<file path="src/rtl/cmd_pkg.sv">
// Shared definitions for the command path: parser states, code limits and the
// command code map that the downstream executor decodes.
package cmd_pkg;

    typedef enum logic [1:0] {
        ST_IDLE      = 2'd0,
        ST_WAIT_ADDR = 2'd1,
        ST_HOLD      = 2'd2
    } parser_state_t;

    localparam logic [7:0] MAX_CODE_DEFAULT = 8'h07;
    localparam logic [7:0] MAX_ADDR_DEFAULT = 8'h1F;
    localparam int         ADDR_W           = 5;

    // Command codes understood by the executor.
    localparam logic [7:0] CMD_NOP        = 8'h00;
    localparam logic [7:0] CMD_READ       = 8'h01;
    localparam logic [7:0] CMD_WRITE      = 8'h02;
    localparam logic [7:0] CMD_RESET_SNS  = 8'h03;
    localparam logic [7:0] CMD_ENABLE     = 8'h04;
    localparam logic [7:0] CMD_DISABLE    = 8'h05;
    localparam logic [7:0] CMD_CALIBRATE  = 8'h06;
    localparam logic [7:0] CMD_SELF_TEST  = 8'h07;

endpackage

</file>
<file path="src/rtl/byte_timeout_timer.sv">
// Inter-byte timer: counts enabled clocks since the last clear and flags
// expiry once TIMEOUT_CLOCKS-1 counts have elapsed.
module byte_timeout_timer #(
    parameter int TIMEOUT_CLOCKS = 50000
) (
    input  logic clock,
    input  logic reset,
    input  logic clear,
    input  logic enable,
    output logic expired
);

    localparam int             W    = (TIMEOUT_CLOCKS > 1) ? $clog2(TIMEOUT_CLOCKS) : 1;
    localparam logic [W-1:0]   LAST = W'(TIMEOUT_CLOCKS - 1);

    logic [W-1:0] r_count;

    // Clear has priority so the count restarts on the same edge the frame opens.
    always_ff @(posedge clock or posedge reset) begin
        if (reset) begin
            r_count <= '0;
        end else if (clear) begin
            r_count <= '0;
        end else if (enable) begin
            r_count <= r_count + W'(1);
        end
    end

    assign expired = (r_count == LAST);

endmodule

</file>
<file path="src/rtl/cmd_frame_parser.sv">
// Two-byte command frame parser (code byte, address byte) with inter-byte
// timeout, a held command output and registered error/overrun pulses.
module cmd_frame_parser
    import cmd_pkg::*;
#(
    parameter int         TIMEOUT_CLOCKS = 50000,
    parameter logic [7:0] MAX_CODE       = MAX_CODE_DEFAULT,
    parameter logic [7:0] MAX_ADDR       = MAX_ADDR_DEFAULT
) (
    input  logic        clock,
    input  logic        reset,
    input  logic        has_data,
    input  logic [7:0]  data_received,
    input  logic        cmd_ready,
    output logic        cmd_valid,
    output logic [7:0]  cmd_code,
    output logic [4:0]  sensor_addr,
    output logic        frame_error,
    output logic        overrun,
    output logic [1:0]  o_dbg_state
);

    parser_state_t r_state;
    logic [7:0]    r_pend_code;
    logic          r_cmd_valid;
    logic [7:0]    r_cmd_code;
    logic [4:0]    r_sensor_addr;
    logic          r_frame_error;
    logic          r_overrun;

    parser_state_t w_state_nxt;
    logic [7:0]    w_pend_nxt;
    logic          w_valid_nxt;
    logic [7:0]    w_code_nxt;
    logic [4:0]    w_addr_nxt;
    logic          w_ferr_nxt;
    logic          w_ovr_nxt;
    logic          w_timer_clear;
    logic          w_timer_en;
    logic          w_expired;
    logic          w_code_ok;
    logic          w_addr_ok;

    assign w_code_ok = (data_received <= MAX_CODE);
    assign w_addr_ok = (data_received <= MAX_ADDR);

    byte_timeout_timer #(
        .TIMEOUT_CLOCKS(TIMEOUT_CLOCKS)
    ) u_timer (
        .clock   (clock),
        .reset   (reset),
        .clear   (w_timer_clear),
        .enable  (w_timer_en),
        .expired (w_expired)
    );

    always_ff @(posedge clock or posedge reset) begin
        if (reset) begin
            r_state       <= ST_IDLE;
            r_pend_code   <= '0;
            r_cmd_valid   <= 1'b0;
            r_cmd_code    <= '0;
            r_sensor_addr <= '0;
            r_frame_error <= 1'b0;
            r_overrun     <= 1'b0;
        end else begin
            r_state       <= w_state_nxt;
            r_pend_code   <= w_pend_nxt;
            r_cmd_valid   <= w_valid_nxt;
            r_cmd_code    <= w_code_nxt;
            r_sensor_addr <= w_addr_nxt;
            r_frame_error <= w_ferr_nxt;
            r_overrun     <= w_ovr_nxt;
        end
    end

    always_comb begin
        w_state_nxt   = r_state;
        w_pend_nxt    = r_pend_code;
        w_valid_nxt   = r_cmd_valid;
        w_code_nxt    = r_cmd_code;
        w_addr_nxt    = r_sensor_addr;
        w_ferr_nxt    = 1'b0;
        w_ovr_nxt     = 1'b0;
        w_timer_clear = 1'b0;
        w_timer_en    = 1'b0;

        case (r_state)
            ST_IDLE: begin
                w_valid_nxt = 1'b0;
                if (has_data) begin
                    if (w_code_ok) begin
                        w_pend_nxt    = data_received;
                        w_timer_clear = 1'b1;
                        w_state_nxt   = ST_WAIT_ADDR;
                    end else begin
                        w_ferr_nxt = 1'b1;
                    end
                end
            end

            ST_WAIT_ADDR: begin
                w_timer_en = 1'b1;
                // A byte in the expiry cycle takes precedence over the timeout.
                if (has_data) begin
                    if (w_addr_ok) begin
                        w_code_nxt  = r_pend_code;
                        w_addr_nxt  = data_received[4:0];
                        w_valid_nxt = 1'b1;
                        w_state_nxt = ST_HOLD;
                    end else begin
                        w_ferr_nxt  = 1'b1;
                        w_state_nxt = ST_IDLE;
                    end
                end else if (w_expired) begin
                    w_ferr_nxt  = 1'b1;
                    w_state_nxt = ST_IDLE;
                end
            end

            ST_HOLD: begin
                if (cmd_ready) begin
                    w_valid_nxt = 1'b0;
                    w_state_nxt = ST_IDLE;
                    // A byte arriving with the acceptance opens the next frame.
                    if (has_data) begin
                        if (w_code_ok) begin
                            w_pend_nxt    = data_received;
                            w_timer_clear = 1'b1;
                            w_state_nxt   = ST_WAIT_ADDR;
                        end else begin
                            w_ferr_nxt = 1'b1;
                        end
                    end
                end else if (has_data) begin
                    w_ovr_nxt = 1'b1;
                end
            end

            default: begin
                w_valid_nxt = 1'b0;
                w_state_nxt = ST_IDLE;
            end
        endcase
    end

    assign cmd_valid   = r_cmd_valid;
    assign cmd_code    = r_cmd_code;
    assign sensor_addr = r_sensor_addr;
    assign frame_error = r_frame_error;
    assign overrun     = r_overrun;
    assign o_dbg_state = r_state;

endmodule
</file>
<file path="config.mk">
export PLATFORM = asap7
export DESIGN_NAME = cmd_frame_parser
export DESIGN_NICKNAME = d
export VERILOG_FILES = /design/src/rtl/cmd_pkg.sv /design/src/rtl/byte_timeout_timer.sv /design/src/rtl/cmd_frame_parser.sv
export SDC_FILE = /design/constraint.sdc
export NUM_CORES = 1
export LEC_CHECK = 0
export BUFFER_PORTS_ARGS = -buffer_cell BUFx2_ASAP7_75t_R
export CAP_MARGIN = 40
export CORE_MARGIN = 1
export CORE_UTILIZATION = 30
export CORNER = TC
export CTS_BUF_LIST = BUFx8_ASAP7_75t_R
export DETAILED_ROUTE_END_ITERATION = 8
export PLACE_DENSITY = 0.46
export SLEW_MARGIN = 20
export SYNTH_ARGS = -nofsm -noshare
export SYNTH_HDL_FRONTEND = slang
export SYNTH_HIERARCHICAL = 1
export SYNTH_MINIMUM_KEEP_SIZE = 0
export SYNTH_SLANG_ARGS = --single-unit
</file>
<file path="constraint.sdc">
# times in ps, capacitances in fF
create_clock -name clock -period 1110 [get_ports clock]
set_input_delay 333 -clock clock [delete_from_list [all_inputs] [get_ports clock]]
set_output_delay 333 -clock clock [all_outputs]
set_load 2 [all_outputs]
</file>
==> impl_metrics.toml, run 1 <==
[synth]
synth_cell_type_count = 34
synth_top_area_share_pct = 49.8
synthAdderAreaFrac_pct = 0
synth-xor-area-share_pct = 2.51
netlist_area_um2 = 32.0
synth_flop_cell = "DFFASRHQNx1"
syn_inst = 214
synth_warnings = 33
synth-simple-area-share_pct = 27.1
avgSynthCellArea_um2 = 0.149
synthTopCellsByArea = "DFFASRHQNx1, AND5x1, INVx1"
synth_top_area_cell = "DFFASRHQNx1"
synthArstFlopShare_pct = 100
ys_ff_latch = 42
seq_area_frac_synth_pct = 49.8
yosysMostFrequentCell = "DFFASRHQNx1"
synth_comb_area_leader = "simple AND/OR/NAND/NOR gates"
synthTopCellsByCount = "DFFASRHQNx1, INVx1, AND5x1"
synth_compound_area_share_pct = 11.3

[finish]
drive_above_1_share_pct = 25.0
area_growth_pct = 18.7
fill_cells = 535
diodes = 0
fin_area_um2 = 37.9
final_nets = 291

[floorplanning]
core_um2 = 102
start_util_pct = 31.2
die_x_um = 12.3
dieArea_um2 = 152
fp-row-count = 37
ios = 30
fp.dieH_um = 12.3

[clock_network]
cts_sinks = 42
htree_levels = 2
post_cts_resized = 0
cts-root-buf = "BUFx8"
cts_setup_buffers = 0
clk_pin_slew_worst_paths_ps = 17
numCtsBuffers = 5
cts_tree = "built"
cts_hold_buffers = 0
insertion_delay_ps = 49
cts_buffer_depth = 2

[timing]
period_needed_ps = 609
setup_tns_ps = 0
tightest_slew_ps = 226
timing.final.crit_share_pct = 54.9
setup_violations = 0
timing.fmax_ghz = 1.64
maxSlewHeadroom_pct = 29.4
grt_setup_unrepaired = "no"
finalHoldViolations = 0
fin_worst_skew_ps = 3.25
hold_slack_ps = 57.2
slew_violations = 0

[routing]
dr_wl_m3_um = 290
wl_m4_um = 42
viasPerCell = 5.90
drt-total-wl_um = 603
vias = 2089
dr.pass1.iters = 3
ant_nets = 0
drc = 0
first_iter_violations = 66
wl_m2_um = 253
wl_per_cell_um = 1.70

[flow_run]
max_cap_violations = 0

[global_route]
grt_pass1_vias = 1956
grt_overflow = 0
grt_pass1_wl_um = 987
grt_max_degree = 27
grtUsageTotal_pct = 5.04

[pwr]
vdd_ir_drop_max_mv = 0.753
leakage_uw = 0.0252
power_density_mw_per_mm2 = 2810

[worst_setup_path]
cpPeakStageDelay_ps = 78
startpoint_type = "primary input"
path_max_fanout = 13
crit_top_cell = "OR5x1"
cp_slowest_cell = "OR5x1"
required_ps = 1154
crit_arrival_ps = 653
crit_type = "primary input to register"
end_kind = "register"
path_cells = "BUFx2 -> OR5x1 -> NOR3x2 -> NOR2x1 -> OR5x1 -> OR4x1 -> AND3x2"

[min_path]
hold_path_class = "register to register"

[placed_design]
place.gp.congestion = 0.519
dp_hpwl_um = 430
portBuffers = 29
placed_area_um2 = 36.9

[run_status]
status = "finished, final reports clean"
-- metal layers --
| layer | up-vias | global-route usage [%] | part of all wire [%] |
|---|---|---|---|
| M4 | 17 | 1.61 | 7.0 |
| M6 | 0 | 0 | 0 |
| M5 | 0 | 1.50 | 2.8 |
| M3 | 70 | 10.0 | 48 |
| M2 | 1181 | 11.6 | 42 |
| M1 | 821 | - | - |
| M7 | - | 0 | 0 |
-- worst paths after layout --
check,startpoint,end,slack (ps),depth (start not counted)
worst min register to register,cmd_code[5],cmd_code[5],57,1
worst max-delay path,data_received[7],u_timer/r_count[12],501,7
min in group asynchronous,reset,u_timer/r_count[14],316,2
worst max register to register,o_dbg_state[1],u_timer/r_count[12],700,6
worst min-delay path,cmd_code[5],cmd_code[5],57,1
max in group asynchronous,reset,cmd_valid,731,2
-- flip-flops by register name, summed over array words and instances, names as in the netlist --
signal	cells
r_pend_code	8
sensor_addr	5
o_dbg_state	2
cmd_code	8
overrun	1
cmd_valid	1
u_timer/r_count	16
frame_error	1
-- where the power goes --
group / internal [µW] / switching, µW / total, µW / leakage (µW)
sequential: 46.4 / 8.08 / 54.5 / 0.00755
clock: 16.4 / 16.3 / 32.6 / 0.00140
combinational: 10.4 / 8.99 / 19.4 / 0.0162
-- final cells by class --
class | instances | area [µm²] | share of cell area [%]
inverters | 39 | 1.74 | 4.57
flip-flops and latches | 42 | 15.9 | 42.0
well taps | 74 | 2.16 | 5.69
clock buffers | 5 | 0.875 | 2.31
multi-input cells | 120 | 13.1 | 34.5
clock inverters | 3 | 0.204 | 0.538
repair buffers | 29 | 2.11 | 5.57
tie cells | 42 | 1.84 | 4.84
-- layout by cell type (no fill, tap or decap), types with 2 or more instances in the layout --
master / count
AND5x1: 17
AND4x1: 3
AND2x2: 7
AND3x1: 11
BUFx8: 5
TIEHIx1: 42
OA21x2: 7
XOR2x2: 2
OR4x2: 3
NOR3x1: 3
OAI21x1: 6
OR4x1: 6
NAND2x1: 3
NOR2x1: 11
OR2x2: 4
BUFx2: 29
OR5x1: 2
INVx3: 2
INVx1: 39
XNOR2x2: 3
OR3x1: 10
DFFASRHQNx1: 42
AOI21x1: 13
-- worst max-delay path, delay by kind of cell --
kind | cells | cell delay (ps)
buffers and inverters | 1 | 19
AND/OR/NAND/NOR | 6 | 298
-- cells by family after synthesis --
kind of cell,after synthesis
other,2
buffers and inverters,50
XOR/XNOR,5
AND/OR/NAND/NOR,84
AO/OA/AOI/OAI,31
flip-flops,42
-- metrics by stage --
stage,power [µW],worst slack (ps),cells,util (%)
floorplan,71.0,507,254,-
global placement,75.0,450,346,36.0
detailed placement,75.0,448,346,36.0
CTS,107,501,354,37.0
global route,110,489,354,37.0
finish,107,501,354,37.0
(Power assumes the default switching activity.)
==> run 2, diff against run 1 <==
ABC_AREA = 1   (was default)
PLACE_DENSITY = 0.47   (was 0.46)
clock period = 541 ps   (was 1110 ps; I/O delays follow)
==> run 2 against run 1 <==
  * Global-route usage is 0.16 points lower
  * Core utilization is 0.33 points lower
  * Worst setup slack worse by 370 ps
  * Flip-flop and latch count stayed put
  * Die area is 8.2% higher
  * Clock power is 110% higher
  * Cell count is 9.6% higher
  * Largest cell class is now multi-input combinational cells
==> impl_metrics.toml, run 2 <==
[worst_setup_path]
startpoint_type = "primary input"
crit_type = "primary input to register"
end_kind = "register"
path_cells = "BUFx2 -> NOR2x1 -> AND3x1 -> NAND2x1 -> INVx2 -> NOR2x2 -> INVx5 -> NAND2x2 -> NOR2x2 -> INVx2 -> AO21x2 -> NOR2x2"
required_ps = 572
crit_arrival_ps = 445
crit_top_cell = "NOR2x2"
cp_slowest_cell = "INVx2"
path_max_fanout = 12
cpPeakStageDelay_ps = 43

[synth]
synthAdderAreaFrac_pct = 0
yosysMostFrequentCell = "DFFASRHQNx1"
synth_flop_cell = "DFFASRHQNx1"
synth_comb_area_leader = "simple AND/OR/NAND/NOR gates"
synth_top_area_cell = "DFFASRHQNx1"
synthArstFlopShare_pct = 100
synth_top_area_share_pct = 45.3
synth_warnings = 33
synthTopCellsByArea = "DFFASRHQNx1, OAI21x1, NOR2x1"
ys_ff_latch = 42
netlist_area_um2 = 35.1
seq_area_frac_synth_pct = 45.3
synth_compound_area_share_pct = 18.3
synth-xor-area-share_pct = 0
synth_cell_type_count = 31
synth-simple-area-share_pct = 27.2
synthTopCellsByCount = "DFFASRHQNx1, OAI21x1, INVx1"
syn_inst = 240
avgSynthCellArea_um2 = 0.146

[global_route]
gr-usage-m4_pct = 1.41
globalRoutem2Util_pct = 12.0
grt.m3_usage_pct = 8.79
grtUsageTotal_pct = 4.89
grt_max_degree = 27
grt.busiest_layer = "M2"
grt_overflow = 0
grt_pass1_vias = 2063
grt_pass1_wl_um = 1010

[clock_network]
cts_sinks = 42
cts-root-buf = "BUFx8"
htree_levels = 2
post_cts_resized = 0
cts_hold_buffers = 0
clk_pin_slew_worst_paths_ps = 18
numCtsBuffers = 5
cts_tree = "built"
cts_setup_buffers = 0
cts_buffer_depth = 2
insertion_delay_ps = 48

[finish]
fin_util_pct = 36.7
largest_reg_flops = 16
fill_cells = 589
top_register = "u_timer/r_count"
area_growth_pct = 18.2
diodes = 0
most-common-layout-cells = "DFFASRHQNx1, TIEHIx1, OAI21x1"
drive_above_1_share_pct = 23.2
final_nets = 321

[timing]
hold_slack_ps = 55.8
setup_violations = 0
timing.fmax_ghz = 2.41
timing.final.crit_share_pct = 76.6
period_needed_ps = 414
grt_setup_unrepaired = "no"
tightest_slew_ps = 229
finalHoldViolations = 0
maxSlewHeadroom_pct = 28.5
fin_worst_skew_ps = 2.04
setup_tns_ps = 0
slew_violations = 0

[floorplanning]
fp-row-count = 39
fp.dieH_um = 12.8
die_x_um = 12.8
ios = 30
dieArea_um2 = 164
core_um2 = 113
start_util_pct = 31.0

[routing]
vias = 2209
dr.pass1.iters = 3
first_iter_violations = 38
wl_per_cell_um = 1.61
ant_nets = 0
drt-total-wl_um = 625
viasPerCell = 5.69
drc = 0

[flow_run]
max_cap_violations = 0

[pwr]
vdd_ir_drop_max_mv = 1.41
power_density_mw_per_mm2 = 5360
finalPower_uw = 222
leakage_uw = 0.0271

[placed_design]
dp_hpwl_um = 467
place.gp.congestion = 0.529
portBuffers = 29

[min_path]
hold_path_class = "register to register"

[run_status]
status = "finished, final reports clean"
-- run 2: cell types whose count changed in the layout (fill, tap and decap cells not counted), sizes merged, moves of 10 or more --
| cell | previous run | this run |
|---|---|---|
| OR3 | 10 | 0 |
| OAI21 | 6 | 41 |
| AND5 | 17 | 0 |
| NOR2 | 12 | 38 |
| NAND2 | 4 | 18 |
-- run 2: metal layers --
metal  part of all wire (%)  wire, µm
M3                       47       294
M2                       45       282
M6                        0         0
M4                      3.5        22
M7                        0         0
M5                      4.2        26
-- run 2: per-stage QoR --
stage                     setup WS, ps  cell area, µm²  instances
after floorplan                    117            36.9        280
after detailed placement          76.8            40.4        380
after CTS                          128            41.5        388
after global routing               115            41.5        388
after global placement            82.0            40.4        380
final                              127            41.5        388
-- run 2: worst max-delay path, delay by kind of cell --
kind / cells / cell delay, ps
and+or+nand+nor: 7 / 162
buffers and inverters: 4 / 88
AOI/OAI and AO/OA: 1 / 27
-- run 2: logic make-up (layout without fill, tap and decap cells) --
family,Yosys count,count (layout)
buffers and inverters,54,84
DFF,42,42
AOI/OAI and AO/OA,55,55
other,2,42
and+or+nand+nor,87,87
-- run 2: worst paths after layout --
check,start,end,slack (ps),cells after the start
min in group asynchronous,reset,u_timer/r_count[8],147,2
setup / recovery,data_received[6],u_timer/r_count[7],127,12
hold / removal,r_pend_code[0],cmd_code[0],56,1
hold reg to reg,r_pend_code[0],cmd_code[0],56,1
setup reg to reg,o_dbg_state[0],u_timer/r_count[11],180,10
max in group asynchronous,reset,o_dbg_state[0],333,2
-- run 2: layout make-up --
cell class,instances,area (µm²),area share (%)
Clock inverter,3,0.248,0.597
Multi-Input combinational cell,142,16.0,38.5
Tie cell,42,1.84,4.43
Sequential cell,42,15.9,38.4
Tap cell,78,2.27,5.48
Timing Repair Buffer,30,2.20,5.30
Clock buffer,5,0.875,2.11
Inverter,46,2.19,5.27
-- run 2: where the power goes --
| part | internal, µW | switching, µW | total [µW] |
|---|---|---|---|
| clock | 34.2 | 34.4 | 68.5 |
| sequential | 86.3 | 18.1 | 104 |
| combinational | 19.9 | 29.5 | 49.4 |
| total | 140 | 82.0 | 222 |
